### config.mk
export PLATFORM = ihp-sg13g2
export DESIGN_NAME = atm_txn_arbiter_flat
export DESIGN_NICKNAME = d
export VERILOG_FILES = /design/src/rtl/atm_pkg.sv /design/src/rtl/atm_txn_arbiter_if.sv /design/src/rtl/rr_arbiter.sv /design/src/rtl/atm_txn_arbiter.sv /design/src/flat_wrapper.sv
export SDC_FILE = /design/constraint.sdc
export NUM_CORES = 1
export LEC_CHECK = 0
export BUFFER_PORTS_ARGS = -buffer_cell sg13g2_buf_2
export CORE_MARGIN = 20
export CORE_UTILIZATION = 30
export CTS_CLUSTER_DIAMETER = 40
export DETAILED_ROUTE_END_ITERATION = 7
export PLACE_DENSITY = 0.53
export RECOVER_POWER = 100
export SYNTH_ARGS = -nofsm -noshare
export SYNTH_HDL_FRONTEND = slang
export SYNTH_SLANG_ARGS = --single-unit
export TNS_END_PERCENT = 1
### constraint.sdc
create_clock -name Clock -period 3.5 [get_ports Clock]
set_clock_uncertainty 0.15 [all_clocks]
set_input_delay 0.175 -clock Clock [delete_from_list [all_inputs] [get_ports Clock]]
set_output_delay 0.175 -clock Clock [all_outputs]
set_load 0.01 [all_outputs]
### src/rtl/atm_pkg.sv
// Shared types for the ATM transaction arbiter: op codes, response status
// codes, sequencer state encoding and default widths.
package atm_pkg;

    localparam int NUM_PORTS_DEF    = 2;
    localparam int NUM_ACCOUNTS_DEF = 10;
    localparam int IDX_W_DEF        = 4;
    localparam int BAL_W_DEF        = 8;

    typedef enum logic [1:0] {
        OP_BALANCE  = 2'b00,
        OP_WITHDRAW = 2'b01,
        OP_DEPOSIT  = 2'b10,
        OP_TRANSFER = 2'b11
    } op_e;

    typedef enum logic [1:0] {
        STAT_OK           = 2'b00,
        STAT_ERR_FUNDS    = 2'b01,
        STAT_ERR_INDEX    = 2'b10,
        STAT_ERR_OVERFLOW = 2'b11
    } status_e;

    typedef enum logic [2:0] {
        S_IDLE,
        S_RD_SRC,
        S_RD_DST,
        S_EXEC,
        S_WR_SRC,
        S_WR_DST,
        S_RESP
    } state_e;

endpackage

### src/rtl/atm_txn_arbiter_if.sv
// Terminal request/response bus plus the balance-memory port of the arbiter.
interface atm_txn_arbiter_if #(
    parameter int NUM_PORTS = atm_pkg::NUM_PORTS_DEF,
    parameter int IDX_W     = atm_pkg::IDX_W_DEF,
    parameter int BAL_W     = atm_pkg::BAL_W_DEF
);
    logic [NUM_PORTS-1:0]       ReqValid;
    logic [NUM_PORTS-1:0]       ReqReady;
    logic [2*NUM_PORTS-1:0]     ReqOp;
    logic [IDX_W*NUM_PORTS-1:0] ReqSrc;
    logic [IDX_W*NUM_PORTS-1:0] ReqDst;
    logic [BAL_W*NUM_PORTS-1:0] ReqAmount;
    logic [NUM_PORTS-1:0]       RespValid;
    logic [1:0]                 RespStatus;
    logic [BAL_W-1:0]           RespBalance;
    logic [IDX_W-1:0]           MemAddr;
    logic                       MemWe;
    logic [BAL_W-1:0]           MemWdata;
    logic [BAL_W-1:0]           MemRdata;
    logic                       Busy;

    modport slave (
        input  ReqValid, ReqOp, ReqSrc, ReqDst, ReqAmount, MemRdata,
        output ReqReady, RespValid, RespStatus, RespBalance,
               MemAddr, MemWe, MemWdata, Busy
    );

    modport master (
        output ReqValid, ReqOp, ReqSrc, ReqDst, ReqAmount, MemRdata,
        input  ReqReady, RespValid, RespStatus, RespBalance,
               MemAddr, MemWe, MemWdata, Busy
    );
endinterface

### src/rtl/rr_arbiter.sv
// Combinational round-robin picker: one-hot grant to the first requester at or
// after ptr, wrapping around.
module rr_arbiter #(
    parameter int NUM_PORTS = 2,
    parameter int PTR_W     = 1
) (
    input  logic [NUM_PORTS-1:0] req,
    input  logic [PTR_W-1:0]     ptr,
    output logic [NUM_PORTS-1:0] grant
);
    // Distance of each port from the pointer in circular order; smaller wins.
    logic [PTR_W-1:0] pos [NUM_PORTS];

    for (genvar gi = 0; gi < NUM_PORTS; gi++) begin : g_pos
        assign pos[gi] = PTR_W'((gi + NUM_PORTS - int'(ptr)) % NUM_PORTS);
    end

    always_comb begin
        grant = '0;
        for (int i = 0; i < NUM_PORTS; i++) begin
            grant[i] = req[i];
            for (int j = 0; j < NUM_PORTS; j++) begin
                if (req[j] && (pos[j] < pos[i])) grant[i] = 1'b0;
            end
        end
    end
endmodule

### src/rtl/atm_txn_arbiter.sv
// Serialises terminal transactions onto one single-port balance memory using a
// read-check-write sequence, with round-robin arbitration between terminals.
module atm_txn_arbiter
    import atm_pkg::*;
#(
    parameter int NUM_PORTS    = NUM_PORTS_DEF,
    parameter int NUM_ACCOUNTS = NUM_ACCOUNTS_DEF,
    parameter int IDX_W        = IDX_W_DEF,
    parameter int BAL_W        = BAL_W_DEF
) (
    input  logic              Clock,
    input  logic              Reset,
    atm_txn_arbiter_if.slave  bus
);
    localparam int PTR_W = (NUM_PORTS > 1) ? $clog2(NUM_PORTS) : 1;

    logic [1:0]       op_port  [NUM_PORTS];
    logic [IDX_W-1:0] src_port [NUM_PORTS];
    logic [IDX_W-1:0] dst_port [NUM_PORTS];
    logic [BAL_W-1:0] amt_port [NUM_PORTS];

    for (genvar gi = 0; gi < NUM_PORTS; gi++) begin : g_unpack
        assign op_port[gi]  = bus.ReqOp[2*gi +: 2];
        assign src_port[gi] = bus.ReqSrc[IDX_W*gi +: IDX_W];
        assign dst_port[gi] = bus.ReqDst[IDX_W*gi +: IDX_W];
        assign amt_port[gi] = bus.ReqAmount[BAL_W*gi +: BAL_W];
    end

    state_e               state_reg;
    op_e                  op_reg;
    status_e              status_reg;
    logic [PTR_W-1:0]     rr_ptr_reg, gnt_reg;
    logic [IDX_W-1:0]     src_reg, dst_reg, mem_addr_reg;
    logic [BAL_W-1:0]     amount_reg, src_bal_reg, dst_new_reg, mem_wdata_reg, resp_bal_reg;
    logic                 mem_we_reg;
    logic [NUM_PORTS-1:0] resp_valid_reg;

    logic [NUM_PORTS-1:0] grant, gnt_onehot;
    logic [PTR_W-1:0]     grant_idx, rr_ptr_next;
    logic                 accept;

    rr_arbiter #(.NUM_PORTS(NUM_PORTS), .PTR_W(PTR_W)) u_rr (
        .req   (bus.ReqValid),
        .ptr   (rr_ptr_reg),
        .grant (grant)
    );

    always_comb begin
        grant_idx = '0;
        for (int i = 0; i < NUM_PORTS; i++) begin
            if (grant[i]) grant_idx = PTR_W'(i);
        end
    end

    // Gated by Reset so ReqReady is already low while reset is asserted.
    assign bus.ReqReady = (state_reg == S_IDLE && Reset) ? grant : '0;
    assign accept       = (state_reg == S_IDLE) && (|grant);
    assign gnt_onehot   = NUM_PORTS'(1) << gnt_reg;
    assign rr_ptr_next  = (int'(gnt_reg) == NUM_PORTS - 1) ? '0 : gnt_reg + 1'b1;

    function automatic logic index_bad(input op_e op, input logic [IDX_W-1:0] s,
                                       input logic [IDX_W-1:0] d);
        return (int'(s) >= NUM_ACCOUNTS) || (op == OP_TRANSFER && int'(d) >= NUM_ACCOUNTS);
    endfunction

    // Funds/overflow evaluation; only meaningful while in EXEC.
    logic [BAL_W-1:0] exec_src_bal, new_src_next, dst_new_next;
    logic [BAL_W:0]   sum_src, sum_dst;
    status_e          status_next;
    logic             write_next;

    always_comb begin
        exec_src_bal = (op_reg == OP_TRANSFER) ? src_bal_reg : bus.MemRdata;
        sum_src      = {1'b0, exec_src_bal} + {1'b0, amount_reg};
        sum_dst      = {1'b0, bus.MemRdata} + {1'b0, amount_reg};
        status_next  = STAT_OK;
        new_src_next = exec_src_bal;
        dst_new_next = sum_dst[BAL_W-1:0];
        write_next   = 1'b0;
        case (op_reg)
            OP_BALANCE: ;
            OP_WITHDRAW: begin
                if (amount_reg > exec_src_bal) status_next = STAT_ERR_FUNDS;
                else begin
                    new_src_next = exec_src_bal - amount_reg;
                    write_next   = 1'b1;
                end
            end
            OP_DEPOSIT: begin
                if (sum_src[BAL_W]) status_next = STAT_ERR_OVERFLOW;
                else begin
                    new_src_next = sum_src[BAL_W-1:0];
                    write_next   = 1'b1;
                end
            end
            OP_TRANSFER: begin
                if (src_reg == dst_reg) ;
                else if (amount_reg > exec_src_bal) status_next = STAT_ERR_FUNDS;
                else if (sum_dst[BAL_W]) status_next = STAT_ERR_OVERFLOW;
                else begin
                    new_src_next = exec_src_bal - amount_reg;
                    write_next   = 1'b1;
                end
            end
        endcase
    end

    always_ff @(posedge Clock or negedge Reset) begin
        if (!Reset) begin
            state_reg      <= S_IDLE;
            op_reg         <= OP_BALANCE;
            status_reg     <= STAT_OK;
            rr_ptr_reg     <= '0;
            gnt_reg        <= '0;
            src_reg        <= '0;
            dst_reg        <= '0;
            amount_reg     <= '0;
            src_bal_reg    <= '0;
            dst_new_reg    <= '0;
            mem_addr_reg   <= '0;
            mem_wdata_reg  <= '0;
            mem_we_reg     <= 1'b0;
            resp_bal_reg   <= '0;
            resp_valid_reg <= '0;
        end else begin
            case (state_reg)
                S_IDLE: if (accept) begin
                    gnt_reg      <= grant_idx;
                    op_reg       <= op_e'(op_port[grant_idx]);
                    src_reg      <= src_port[grant_idx];
                    dst_reg      <= dst_port[grant_idx];
                    amount_reg   <= amt_port[grant_idx];
                    // Out-of-range requests never put their index on the memory bus.
                    mem_addr_reg <= index_bad(op_e'(op_port[grant_idx]), src_port[grant_idx],
                                              dst_port[grant_idx]) ? '0 : src_port[grant_idx];
                    state_reg    <= S_RD_SRC;
                end
                S_RD_SRC: begin
                    if (index_bad(op_reg, src_reg, dst_reg)) begin
                        status_reg     <= STAT_ERR_INDEX;
                        resp_bal_reg   <= '0;
                        resp_valid_reg <= gnt_onehot;
                        state_reg      <= S_RESP;
                    end else if (op_reg == OP_TRANSFER) begin
                        mem_addr_reg <= dst_reg;
                        state_reg    <= S_RD_DST;
                    end else begin
                        state_reg <= S_EXEC;
                    end
                end
                S_RD_DST: begin
                    src_bal_reg <= bus.MemRdata;
                    state_reg   <= S_EXEC;
                end
                S_EXEC: begin
                    status_reg   <= status_next;
                    resp_bal_reg <= new_src_next;
                    dst_new_reg  <= dst_new_next;
                    if (write_next) begin
                        mem_we_reg    <= 1'b1;
                        mem_addr_reg  <= src_reg;
                        mem_wdata_reg <= new_src_next;
                        state_reg     <= S_WR_SRC;
                    end else begin
                        resp_valid_reg <= gnt_onehot;
                        state_reg      <= S_RESP;
                    end
                end
                S_WR_SRC: begin
                    if (op_reg == OP_TRANSFER) begin
                        mem_addr_reg  <= dst_reg;
                        mem_wdata_reg <= dst_new_reg;
                        state_reg     <= S_WR_DST;
                    end else begin
                        mem_we_reg     <= 1'b0;
                        resp_valid_reg <= gnt_onehot;
                        state_reg      <= S_RESP;
                    end
                end
                S_WR_DST: begin
                    mem_we_reg     <= 1'b0;
                    resp_valid_reg <= gnt_onehot;
                    state_reg      <= S_RESP;
                end
                S_RESP: begin
                    resp_valid_reg <= '0;
                    rr_ptr_reg     <= rr_ptr_next;
                    state_reg      <= S_IDLE;
                end
                default: state_reg <= S_IDLE;
            endcase
        end
    end

    assign bus.RespValid   = resp_valid_reg;
    assign bus.RespStatus  = status_reg;
    assign bus.RespBalance = resp_bal_reg;
    assign bus.MemAddr     = mem_addr_reg;
    assign bus.MemWe       = mem_we_reg;
    assign bus.MemWdata    = mem_wdata_reg;
    assign bus.Busy        = (state_reg != S_IDLE);
endmodule

### src/flat_wrapper.sv
// flat-port wrapper written by rule: the top's interface ports become plain ports
module atm_txn_arbiter_flat import atm_pkg::*;
#(
    parameter int NUM_PORTS    = NUM_PORTS_DEF,
    parameter int NUM_ACCOUNTS = NUM_ACCOUNTS_DEF,
    parameter int IDX_W        = IDX_W_DEF,
    parameter int BAL_W        = BAL_W_DEF
)
  (Clock, Reset, bus_ReqValid, bus_ReqOp, bus_ReqSrc, bus_ReqDst, bus_ReqAmount, bus_MemRdata, bus_ReqReady, bus_RespValid, bus_RespStatus, bus_RespBalance, bus_MemAddr, bus_MemWe, bus_MemWdata, bus_Busy);
  atm_txn_arbiter_if #(.NUM_PORTS(NUM_PORTS), .IDX_W(IDX_W), .BAL_W(BAL_W)) bus_i ();
  input  logic Clock;
  input  logic Reset;
  input wire logic [$bits(bus_i.ReqValid)-1:0] bus_ReqValid;
  input wire logic [$bits(bus_i.ReqOp)-1:0] bus_ReqOp;
  input wire logic [$bits(bus_i.ReqSrc)-1:0] bus_ReqSrc;
  input wire logic [$bits(bus_i.ReqDst)-1:0] bus_ReqDst;
  input wire logic [$bits(bus_i.ReqAmount)-1:0] bus_ReqAmount;
  input wire logic [$bits(bus_i.MemRdata)-1:0] bus_MemRdata;
  output wire logic [$bits(bus_i.ReqReady)-1:0] bus_ReqReady;
  output wire logic [$bits(bus_i.RespValid)-1:0] bus_RespValid;
  output wire logic [$bits(bus_i.RespStatus)-1:0] bus_RespStatus;
  output wire logic [$bits(bus_i.RespBalance)-1:0] bus_RespBalance;
  output wire logic [$bits(bus_i.MemAddr)-1:0] bus_MemAddr;
  output wire logic [$bits(bus_i.MemWe)-1:0] bus_MemWe;
  output wire logic [$bits(bus_i.MemWdata)-1:0] bus_MemWdata;
  output wire logic [$bits(bus_i.Busy)-1:0] bus_Busy;
  assign bus_i.ReqValid = bus_ReqValid;
  assign bus_i.ReqOp = bus_ReqOp;
  assign bus_i.ReqSrc = bus_ReqSrc;
  assign bus_i.ReqDst = bus_ReqDst;
  assign bus_i.ReqAmount = bus_ReqAmount;
  assign bus_i.MemRdata = bus_MemRdata;
  assign bus_ReqReady = bus_i.ReqReady;
  assign bus_RespValid = bus_i.RespValid;
  assign bus_RespStatus = bus_i.RespStatus;
  assign bus_RespBalance = bus_i.RespBalance;
  assign bus_MemAddr = bus_i.MemAddr;
  assign bus_MemWe = bus_i.MemWe;
  assign bus_MemWdata = bus_i.MemWdata;
  assign bus_Busy = bus_i.Busy;
  atm_txn_arbiter #(.NUM_PORTS(NUM_PORTS), .NUM_ACCOUNTS(NUM_ACCOUNTS), .IDX_W(IDX_W), .BAL_W(BAL_W)) u_core (.Clock(Clock), .Reset(Reset), .bus(bus_i));
endmodule
## Word-level counts from Yosys, hierarchy flattened

Index checks and enable logic that the tools add are counted.

- Input port bits: 48
- Output and inout port bits: 28
- Logic and storage cells: 139
- Bits in registers: 64

- Order comparisons: 10
- Add/sub/neg operators: 6
- Eq/ne operators: 18
- Bitwise gates (word level): 1
- Reductions and logical operators: 24
- Shift operators: 1
- Mux-type cells: 64

Operator list:

| operator | number |
|---|---|
| $mux W8 | 12 |
| $mux W4 | 11 |
| $pmux W8 S2 | 2 |
| $mux W2 | 14 |
| $pmux W8 S3 | 1 |
| $add A8 B8 Y9 | 2 |
| $pmux W3 S6 | 1 |
| $ge A4 B4 Y1 const B | 4 |
| $pmux W4 S4 | 1 |
| $mux W1 | 15 |
| $pmux W2 S5 | 1 |
| $eq A3 B3 Y1 const B | 3 |
| $gt A8 B8 Y1 | 1 |
| $logic_and A1 B1 Y1 | 8 |
| $ne A2 B1 Y1 const B | 4 |
| $reduce_and A4 Y1 | 2 |
| $sub A8 B8 Y8 | 1 |
| $eq A2 B2 Y1 const B | 3 |
| $eq A3 B2 Y1 const B | 2 |
| $mux W3 | 2 |
| $ne A2 B2 Y1 const B | 3 |
| $pmux W1 S3 | 2 |
| $pmux W2 S3 | 1 |
| $reduce_and A3 Y1 | 2 |
| other kinds (18) | 26 |

## Longest topological paths before layout

Gate-level depths: netlist (run 1).

- Depth after elaboration: 16
- Gate-level depth with buffers: 17
- Depth with buffers taken out: 10

## By module

A second synthesis (run 1) with hierarchy kept.

- Cell total of the unflattened synthesis: 604
- Area, all modules: 8621.3 µm²

Modules (own cells, without submodules):

| module | sequential area each (µm²) | area an instance (µm²) | cells each | instances |
|---|---|---|---|---|
| atm_txn_arbiter | 3135.3 | 8588.7 | 600 | 1 |
| rr_arbiter | 0.0 | 32.7 | 4 | 1 |

## Worst setup path after synthesis (run 1)

Ideal clock, no wire load.

- Kind: register to register
- Start: reg u_core.op_reg[1]
- End: reg u_core.mem_wdata_reg[2], in the netlist u_core.bus.MemWdata[2]
- Setup time: 122 ps
- Slack: 1352 ps
- Period minus slack after synthesis: 2148 ps
- Stages on the path, launching flop included: 15
- Path buffers: 4
- Data required time: 3228 ps
- Data arrival time: 1876 ps
- Cells stage by stage: dfrbpq_1 > and2_1 > buf_8 > mux2_1 > a221oi_1 > or3_1 > buf_1 > a221oi_1 > nand3b_1 > buf_2 > and3_1 > buf_4 > a221oi_1 > a21oi_1 > mux2_1

- Word-level cells in the longest chain between the ends: 9
- Elaborated cells on any way between the ends: 23
- Those cells by class: add/sub: 2; order compare: 1; eq/ne: 5; mux: 14; reduce/logical: 1

Ends and longest elaborated chain:

| element | RTL line | RTL |
|---|---|---|
| start, declared | atm_txn_arbiter.sv:30 | `op_e op_reg;` |
| start signal, assigned | atm_txn_arbiter.sv:129 | `op_reg <= op_e'(op_port[grant_idx]);` |
| $eq A2 B2 Y1 | atm_txn_arbiter.sv:73, atm_txn_arbiter.sv:80, atm_txn_arbiter.sv:170 |  |
| $mux W8 | atm_txn_arbiter.sv:73 | `exec_src_bal = (op_reg == OP_TRANSFER) ? src_bal_reg : bus.MemRdata;` |
| $sub A8 B8 Y8 | atm_txn_arbiter.sv:85, atm_txn_arbiter.sv:101 |  |
| $mux W8 | atm_txn_arbiter.sv:99 | `else if (sum_dst[BAL_W]) status_next = STAT_ERR_OVERFLOW;` |
| $mux W8 | atm_txn_arbiter.sv:98 | `else if (amount_reg > exec_src_bal) status_next = STAT_ERR_FUNDS;` |
| $mux W8 | atm_txn_arbiter.sv:97 | `if (src_reg == dst_reg) ;` |
| $pmux W8 S3 | atm_txn_arbiter.sv:80 | `case (op_reg)` |
| $mux W8 | atm_txn_arbiter.sv:159 | `if (write_next) begin` |
| $pmux W8 S2 | atm_txn_arbiter.sv:126 | `case (state_reg)` |
| end signal, assigned | atm_txn_arbiter.sv:162 | `mem_wdata_reg <= new_src_next;` |
| end signal, assigned | atm_txn_arbiter.sv:172 | `mem_wdata_reg <= dst_new_reg;` |
| end, declared | atm_txn_arbiter.sv:34 | `logic [BAL_W-1:0] amount_reg, src_bal_reg, dst_new_reg, mem_wdata_reg, resp_bal_reg;` |

Parallel ways exist; a longest one is shown, timed or not. The select of a mux whose other input is x is not followed.
A chain may end at the register's enable or synchronous reset.

## Worst setup path in the final report (run 1)

- Start: reg u_core.op_reg[1]
- End: reg u_core.mem_wdata_reg[5], in the netlist u_core.bus.MemWdata[5]

Same word-level chain as after synthesis.

==> results of run 1 <==
==> per-layer routing <==
layer   vias to the layer above  global-route usage [%]  wire length, um
Metal1                     2522                       -                -
Metal2                     2297                    15.2            10500
Metal3                      116                    11.7            11000
Metal4                        2                       0              637
Metal5                        -                       0                7
==> cell families (layout without fill, tap and decap cells) <==
kind of cell              after synthesis  count (layout)  share of synthesized area (%)
and+or+nand+nor                       252             252                           24.2
DFF                                    64              64                           35.0
buffers and inverters                  78             190                           7.45
xor gates and xnor gates               27              27                           4.37
AOI/OAI and AO/OA                     175             175                           20.1
muxes                                  44              44                           8.91
==> worst paths after layout <==
| check | start | endpoint | slack, ns | depth (start not counted) |
|---|---|---|---|---|
| worst max-delay path | u_core.op_reg[1] | u_core.bus.MemWdata[5] | 0.38 | 13 |
| worst min-delay path | bus_ReqAmount[14] | u_core.amount_reg[6] | 0.003 | 4 |
| worst max register to register | u_core.op_reg[1] | u_core.bus.MemWdata[5] | 0.38 | 13 |
| worst min register to register | u_core.bus.RespBalance[2] | u_core.bus.RespBalance[2] | 0.13 | 2 |
| max in group asynchronous | Reset | u_core.dst_new_reg[5] | 2.02 | 5 |
| min in group asynchronous | Reset | u_core.bus.MemAddr[2] | 0.38 | 2 |
==> per-stage QoR <==
step	hold slack, ns	power [mW]
after floorplan	0.112	3.48
after global placement	0.122	4.03
after detailed placement	0.129	4.07
after CTS	0.00140	5.06
after global routing	0.000534	5.37
final	0.00313	5.02
==> cell type report <==
class | instances | area, sq um
Multi-Input combinational cell | 498 | 5150
Clock buffer | 17 | 749
Inverter | 27 | 147
Sequential cell | 64 | 3140
Timing Repair Buffer | 146 | 1380
Fill cell | 1951 | 18800
==> cell usage in the layout (no fill, tap or decap) <==
| cell | n |
|---|---|
| nand2_1 | 88 |
| buf_1 | 75 |
| o21ai_1 | 70 |
| dfrbpq_1 | 64 |
| nor2_1 | 49 |
| buf_2 | 45 |
| mux2_1 | 44 |
| a21oi_1 | 44 |
| inv_1 | 27 |
| dlygate4sd3_1 | 26 |
| a22oi_1 | 25 |
| nor3_1 | 19 |
| a221oi_1 | 19 |
| and2_1 | 17 |
| a21o_1 | 17 |
| nand3_1 | 16 |
| buf_16 | 16 |
| xnor2_1 | 15 |
| nand2b_1 | 14 |
| xor2_1 | 12 |
| nor2b_1 | 9 |
| nand4_1 | 8 |
| nor4_1 | 7 |
| and4_1 | 6 |
| and3_1 | 6 |
| or3_1 | 4 |
| or2_1 | 4 |
| nand3b_1 | 2 |
| nor4_2 | 1 |
| nand2_2 | 1 |
| or4_1 | 1 |
| buf_8 | 1 |
==> synth_stat cells <==
cell	count	share of area (%)
a21o_1	17	2.4
a221oi_1	19	3.1
a21oi_2	1	0.16
xnor2_1	15	2.4
and3_1	6	0.85
or4_1	1	0.16
buf_1	36	2.9
nor2_1	49	4.0
nand2_1	87	7.0
o21ai_1	70	7.1
nand4_1	8	0.97
and4_1	6	0.97
or2_1	4	0.40
buf_4	4	0.65
buf_16	2	1.0
nand2_2	2	0.24
inv_1	27	1.6
dfrbpq_1	64	35
nand2b_1	14	1.4
nand3b_1	2	0.28
nor4_2	1	0.24
xor2_1	12	1.9
a21oi_1	43	4.4
nor3_1	19	1.9
buf_2	7	0.71
nor4_1	7	0.85
nand3_1	16	1.6
a22oi_1	25	3.0
buf_8	2	0.53
or3_1	4	0.57
nor2b_1	9	0.91
mux2_1	44	8.9
and2_1	17	1.7
==> where the power goes <==
group          internal, mW  switching, mW
logic                 0.964           1.45
registers              1.48          0.173
clock network         0.684          0.268
total                  3.13           1.89
==> worst max-delay path, cell delays in order (launching register included) <==
cell and delay, ns:
dfrbpq_1 0.22, and2_1 0.17, buf_1 0.16, buf_1 0.16
o21ai_1 0.23, nand4_1 0.28, nand2_1 0.19, nand3_1 0.21
a22oi_1 0.30, nand3_1 0.26, a22oi_1 0.30, buf_1 0.20
a221oi_1 0.06, a21o_1 0.12
==> flow_metrics.py, run 1 <==
metrics = {
    "yosys": {
        "mappedNetlistArea_sq_mm": 0.00896,
        "ys_types": 33,
        "synth.avg_cell_area_sq_um": 14.0,
        "synth_cells": 640,
        "seq_area_frac_synth_pct": 35.0,
        "yosys_warnings": 1,
        "synth_nets": 688,
        "synth-seq-cells": 64,
    },
    "timing": {
        "timing.final.crit_share_pct": 89.1,
        "finalHoldViolCount": 0,
        "relSlewSlack_pct": 81.5,
        "finalSetupViolCount": 0,
        "max_freq_mhz": 321,
        "min_period_ns": 3.12,
        "setup_tns_ns": 0,
        "grt_setup_unrepaired": "false",
        "slew_violations": 0,
        "drv_fanout": 1,
        "tightest_slew_ns": 0.463,
        "post-route-worst-setup-slack_ns": 0.382,
    },
    "power": {
        "leakagePower_nw": 1220,
        "power_density_mw_per_mm2": 475,
        "peakVddDrop_mv": 7.40,
    },
    "flow_run": {
        "cap_violations": 0,
    },
    "floorplanning": {
        "core-area_sq_mm": 0.0293,
        "die_x_um": 213,
        "die_y_um": 213,
        "die_area_sq_mm": 0.0453,
        "rows": 45,
        "start_util_pct": 30.6,
        "nWellTaps": 0,
        "io_pins": 76,
    },
    "clocking": {
        "clk_latency_ns": 0.30,
        "tritoncts": "done",
        "hold_buffers": 25,
        "htreeDepth": 4,
        "clockRootBuffer": "buf_8",
        "cts-resized-gates": 0,
        "path_clk_slew_ns": 0.03,
        "clockBufferDepth": 2,
        "cts.sink_count": 64,
        "cts_buffers": 17,
        "cts_setup_buffers": 0,
    },
    "route": {
        "num_vias": 4937,
        "drc": 0,
        "wl_per_cell_um": 29.4,
        "firstDrtPassIters": 4,
        "wl_um": 22100,
        "ant_nets": 0,
        "first_iter_violations": 291,
        "via_per_inst": 6.57,
    },
    "global_route": {
        "grt_pass1_wl_um": 34200,
        "overflow": 0,
        "track_usage_pct": 6.63,
        "grt_pass1_vias": 5165,
        "grt_antenna_before_repair": 0,
        "grt_max_degree": 17,
    },
    "place": {
        "place_area_sq_mm": 0.00945,
        "place_hpwl_um": 18300,
        "dp_cells": 709,
        "place_congestion": 0.537,
        "dp_slack_ns": 0.507,
        "port-buffer-count": 75,
    },
    "run_status": {
        "status": "finished with violations",
        "failed_checks": "fanout limit",
    },
    "layout": {
        "finalNonFillerCells": 752,
        "antenna_cells": 0,
        "areaGrowthSynthToFinish_pct": 17.8,
        "final_cell_area_sq_mm": 0.0106,
        "drive_above_1_share_pct": 8.51,
        "utilization_pct": 36.0,
        "final_nets": 802,
    },
    "worst_setup_path": {
        "cp.required_ns": 3.53,
        "crit_path_max_fanout": 7,
        "critPathLaunchType": "flop",
        "worstSetupPathType": "reg2reg",
        "arrival_ns": 3.15,
        "end_kind": "flop",
    },
    "worst_hold_path": {
        "min-delay-path-class": "in2reg",
    },
}
Note: power is estimated with default switching activity, not from simulation.
==> inputs of run 2 (changes only) <==
Settings changed: PLACE_DENSITY 0.53 to unset, PLACE_DENSITY_LB_ADDON set to 0.3.
==> flow_metrics.py, run 2 (synthesis gave the netlist of run 1 again) <==
metrics = {
    "timing": {
        "slew_violations": 0,
        "grt_setup_unrepaired": "false",
        "min_period_ns": 3.13,
        "finalSetupViolCount": 0,
        "max_freq_mhz": 319,
        "setup_tns_ns": 0,
        "post-route-worst-setup-slack_ns": 0.369,
        "tightest_slew_ns": 0.539,
        "drv_fanout": 1,
        "finalHoldViolCount": 0,
        "timing.final.crit_share_pct": 89.4,
        "relSlewSlack_pct": 78.5,
    },
    "worst_setup_path": {
        "critPathLaunchType": "flop",
        "rrSetupSlack_ns": 0.37,
        "end_kind": "flop",
        "arrival_ns": 3.16,
        "cp.required_ns": 3.53,
        "crit_path_max_fanout": 8,
        "crit_end": "u_core.bus.MemWdata[2]",
        "worstRegToRegCells": 12,
        "cp-startpoint": "u_core.op_reg[1]",
        "r2r_start": "u_core.op_reg[1]",
        "worst_r2r_endpoint": "u_core.bus.MemWdata[2]",
        "worstSetupPathType": "reg2reg",
    },
    "global_route": {
        "grt_pass1_vias": 5019,
        "gr-max-usage-layer": "Metal2",
        "grt_pass1_wl_um": 32500,
        "grtUsagemetal4_pct": 0,
        "overflow": 0,
        "grt_antenna_before_repair": 0,
        "track_usage_pct": 6.24,
        "metal3_usage_pct": 11.3,
        "grtUsagemetal2_pct": 13.9,
        "grt_max_degree": 17,
    },
    "power": {
        "seqPwrFrac_pct": 33.1,
        "power.switching_mw": 1.83,
        "p_clk_share_pct": 18.9,
        "p_sw_share_pct": 37.0,
        "internal_power_mw": 3.12,
        "power_density_mw_per_mm2": 473,
        "leakagePower_nw": 1230,
        "p_comb_share_pct": 47.9,
        "peakVddDrop_mv": 9.53,
    },
    "clocking": {
        "htreeDepth": 4,
        "clockBufferDepth": 2,
        "cts.sink_count": 64,
        "clk_latency_ns": 0.29,
        "tritoncts": "done",
        "path_clk_slew_ns": 0.03,
        "cts_buffers": 17,
        "cts-resized-gates": 0,
        "clockRootBuffer": "buf_8",
    },
    "place": {
        "port-buffer-count": 75,
        "place_congestion": 0.522,
        "dp_slack_ns": 0.462,
        "place_hpwl_um": 17400,
    },
    "floorplanning": {
        "core-area_sq_mm": 0.0293,
        "die_x_um": 213,
        "start_util_pct": 30.6,
        "die_y_um": 213,
        "die_area_sq_mm": 0.0453,
        "io_pins": 76,
        "nWellTaps": 0,
        "rows": 45,
    },
    "route": {
        "wl_per_cell_um": 28.0,
        "num_vias": 4815,
        "first_iter_violations": 158,
        "firstDrtPassIters": 4,
        "drc": 0,
        "via_per_inst": 6.44,
        "ant_nets": 0,
        "wl_um": 21000,
    },
    "layout": {
        "final_common_cell": "nand2_1",
        "fillCellCount": 1937,
        "final_cell_mix": "nand2_1, buf_1, o21ai_1",
        "antenna_cells": 0,
        "final_nets": 798,
        "areaGrowthSynthToFinish_pct": 16.9,
        "drive_above_1_share_pct": 8.69,
    },
    "run_status": {
        "failed_checks": "fanout limit",
        "status": "finished with violations",
    },
    "worst_hold_path": {
        "min-delay-path-class": "in2reg",
        "worstHoldPathCells": 4,
    },
    "flow_run": {
        "cap_violations": 0,
    },
}
## run 2: how the worst min path moves through the flow
stage / slack, ns / start / to
2_1_floorplan: 0.11 / u_core.dst_new_reg[5] / u_core.dst_new_reg[5]
3_3_place_gp: 0.12 / u_core.bus.RespBalance[1] / u_core.bus.RespBalance[1]
3_5_place_dp: 0.13 / u_core.bus.RespBalance[1] / u_core.bus.RespBalance[1]
4_1_cts: 0.0005 / bus_ReqDst[6] / u_core.dst_reg[2]
5_1_grt: 0.01 / bus_MemRdata[0] / u_core.dst_new_reg[0]
6_report: 0.002 / bus_ReqAmount[11] / u_core.amount_reg[3]
## run 2: cell type report
type / instances / area (sq um) / area share, %
multi-input combinational: 498 / 5150 / 49.2
timing repair buffer: 142 / 1290 / 12.3
sequential: 64 / 3140 / 29.9
inverter: 27 / 147 / 1.40
clock buffer: 17 / 749 / 7.15
## run 2: worst max-delay path: stages (launching register included)
cell and delay (ns):
dfrbpq_1 0.21, buf_1 0.14, and2_1 0.18, buf_1 0.20
buf_1 0.17, mux2_1 0.26, a22oi_1 0.19, nand2_1 0.13
a221oi_1 0.21, a22oi_1 0.26, and3_1 0.21, o21ai_1 0.44
mux2_1 0.25
## run 2: power groups by stage
stage                     sequential (mW)  combinational [mW]  clock [mW]
after global routing                 1.68                2.65       0.982
after CTS                            1.65                2.41       0.955
after floorplan                      1.61                1.87           0
after global placement               1.66                2.39           0
after detailed placement             1.66                2.38           0
final                                1.64                2.37       0.939
## run 2: routing by layer
| layer | up-vias | wire length (um) |
|---|---|---|
| Metal1 | 2515 | - |
| Metal3 | 96 | 10500 |
| Metal4 | 0 | 602 |
| Metal5 | - | 0 |
| Metal2 | 2204 | 9890 |
## run 2: metrics by stage
| stage | total power, mW | hold WS (ns) | utilization (%) | std cells | instance area (sq um) |
|---|---|---|---|---|---|
| 2_1_floorplan | 3.48 | 0.112 | - | 640 | 8960 |
| 3_3_place_gp | 4.05 | 0.122 | 32.3 | 711 | 9460 |
| 3_5_place_dp | 4.04 | 0.126 | 32.3 | 711 | 9460 |
| 4_1_cts | 5.01 | 0.000469 | 36.0 | 748 | 10500 |
| 5_1_grt | 5.31 | 0.0125 | 35.7 | 748 | 10500 |
| 6_report | 4.96 | 0.00166 | 35.7 | 748 | 10500 |
## run 2: repair_timing
action	in CTS	in global routing
hold buffers	20	0
hold endpoints to repair	17	0
setup endpoints to repair	0	0
setup buffers	0	0
==> inputs of run 3 (changes only) <==
Settings changed: ABC_AREA set to 0, CTS_BUF_LIST set to sg13g2_buf_16.
==> flow_metrics.py, run 3 (synthesis gave the netlist of run 1 again) <==
metrics = {
    "run_status": {
        "status": "finished with violations",
        "failed_checks": "fanout limit",
    },
    "worst_setup_path": {
        "cp.required_ns": 3.44,
        "critPathLaunchType": "flop",
        "slowest_stage": "o21ai_1",
        "cp.buffers_inverters": 3,
        "cp_top_family": "compound AO/OA/AOI/OAI gates",
        "worstRegToRegCells": 12,
        "crit_path_frequent_cell": "buf_1",
        "crit_path_max_fanout": 8,
        "slowest_delay_ns": 0.44,
        "path_cells": "buf_1 > and2_1 > buf_1 > buf_1 > mux2_1 > a22oi_1 > nand2_1 > a221oi_1 > a22oi_1 > and3_1 > o21ai_1 > mux2_1",
        "worst_r2r_endpoint": "u_core.bus.MemWdata[3]",
        "worstSetupPathType": "reg2reg",
        "r2r_start": "u_core.op_reg[1]",
        "rrSetupSlack_ns": 0.39,
        "cp-startpoint": "u_core.op_reg[1]",
        "arrival_ns": 3.06,
        "end_kind": "flop",
    },
    "layout": {
        "drive_above_1_share_pct": 9.07,
        "finalNonFillerCells": 728,
        "antenna_cells": 0,
        "final_nets": 778,
        "final_common_cell": "nand2_1",
        "final_cell_area_sq_mm": 0.0102,
        "fillCellCount": 1947,
        "areaGrowthSynthToFinish_pct": 13.5,
        "regArea_sq_mm": 0.00314,
        "multi_input_area_sq_mm": 0.00515,
        "final_cell_mix": "nand2_1, buf_1, o21ai_1",
    },
    "floorplanning": {
        "rows": 45,
        "nWellTaps": 0,
        "die_y_um": 213,
        "die_area_sq_mm": 0.0453,
        "io_pins": 76,
        "die_x_um": 213,
        "core-area_sq_mm": 0.0293,
        "start_util_pct": 30.6,
    },
    "power": {
        "internal_power_mw": 3.12,
        "seqPwrFrac_pct": 33.2,
        "peakVddDrop_mv": 13.8,
        "leakagePower_nw": 1250,
        "power.switching_mw": 1.84,
        "p_clk_share_pct": 19.3,
        "power_density_mw_per_mm2": 487,
        "p_comb_share_pct": 47.5,
        "total_power_mw": 4.96,
        "p_sw_share_pct": 37.0,
    },
    "timing": {
        "holdWs_ns": 0.0289,
        "finalHoldViolCount": 0,
        "timing.final.crit_share_pct": 89.0,
        "tightest_slew_ns": 0.560,
        "min_period_ns": 3.11,
        "drv_fanout": 1,
        "max_freq_mhz": 321,
        "setup_tns_ns": 0,
        "finalSetupViolCount": 0,
        "relSlewSlack_pct": 77.7,
        "slew_violations": 0,
        "grt_setup_unrepaired": "false",
    },
    "clocking": {
        "hold_buffers": 0,
        "clk_latency_ns": 0.22,
        "path_clk_slew_ns": 0.02,
        "cts.sink_count": 64,
        "cts_setup_buffers": 0,
        "tritoncts": "done",
        "clockBufferDepth": 2,
        "clockRootBuffer": "buf_16",
        "cts_buffers": 17,
        "htreeDepth": 4,
        "cts-resized-gates": 0,
    },
    "place": {
        "place_congestion": 0.522,
        "dp_cells": 711,
        "port-buffer-count": 75,
        "place_area_sq_mm": 0.00946,
        "place_hpwl_um": 17400,
    },
    "global_route": {
        "overflow": 0,
        "grt_pass1_vias": 4950,
        "grt_pass1_wl_um": 32000,
        "track_usage_pct": 6.22,
        "grt_max_degree": 17,
        "grt_antenna_before_repair": 0,
    },
    "route": {
        "ant_nets": 0,
        "firstDrtPassIters": 5,
        "drc": 0,
        "first_iter_violations": 173,
        "wl_um": 20900,
        "via_per_inst": 6.51,
        "num_vias": 4742,
        "wl_per_cell_um": 28.6,
    },
    "flow_run": {
        "cap_violations": 0,
    },
    "worst_hold_path": {
        "min_to": "u_core.dst_reg[3]",
        "min_from": "bus_ReqDst[3]",
        "worstHoldPathCells": 3,
        "min-delay-path-class": "in2reg",
    },
}
[run 3: per-stage QoR]
| step | utilization [%] | setup WS [ns] |
|---|---|---|
| floorplan | - | 1.35 |
| global placement | 32.3 | 0.582 |
| detailed placement | 32.3 | 0.462 |
| CTS | 34.9 | 0.468 |
| global route | 34.7 | 0.157 |
| finish | 34.7 | 0.386 |
[run 3: cell type report]
type | count | share of cell area (%)
Inverter | 27 | 1.44
Sequential cell | 64 | 30.8
Clock buffer | 17 | 7.58
Timing Repair Buffer | 122 | 9.52
Multi-Input combinational cell | 498 | 50.6
[run 3: layer usage]
| metal | vias up | wire (um) | global-route usage [%] |
|---|---|---|---|
| Metal5 | - | 12 | 0 |
| Metal3 | 73 | 10500 | 11.4 |
| Metal1 | 2478 | - | - |
| Metal2 | 2189 | 9890 | 13.7 |
| Metal4 | 2 | 435 | 0 |
[run 3: worst reg2reg max path, stage delays in order (launching register included)]
cell      delay (ns)
dfrbpq_1        0.21
buf_1           0.14
and2_1          0.18
buf_1           0.20
buf_1           0.17
mux2_1          0.26
a22oi_1         0.18
nand2_1         0.13
a221oi_1        0.21
a22oi_1         0.26
and3_1          0.21
o21ai_1         0.44
mux2_1          0.25
[run 3: worst max path at each step]
stage	slack, ns	to	cells after the start
3_5_place_dp	0.46	u_core.bus.MemWdata[2]	12
3_3_place_gp	0.58	u_core.bus.MemWdata[5]	14
6_report	0.39	u_core.bus.MemWdata[3]	12
5_1_grt	0.16	u_core.bus.MemWdata[5]	14
2_1_floorplan	1.35	u_core.bus.MemWdata[2]	14
4_1_cts	0.47	u_core.bus.MemWdata[3]	12
[run 3: power groups by stage]
stage	Combinational (mW)	Clock (mW)	Sequential [mW]
floorplan	1.87	0	1.61
global placement	2.39	0	1.66
detailed placement	2.38	0	1.66
CTS	2.39	0.969	1.65
global route	2.63	0.998	1.68
finish	2.36	0.958	1.64
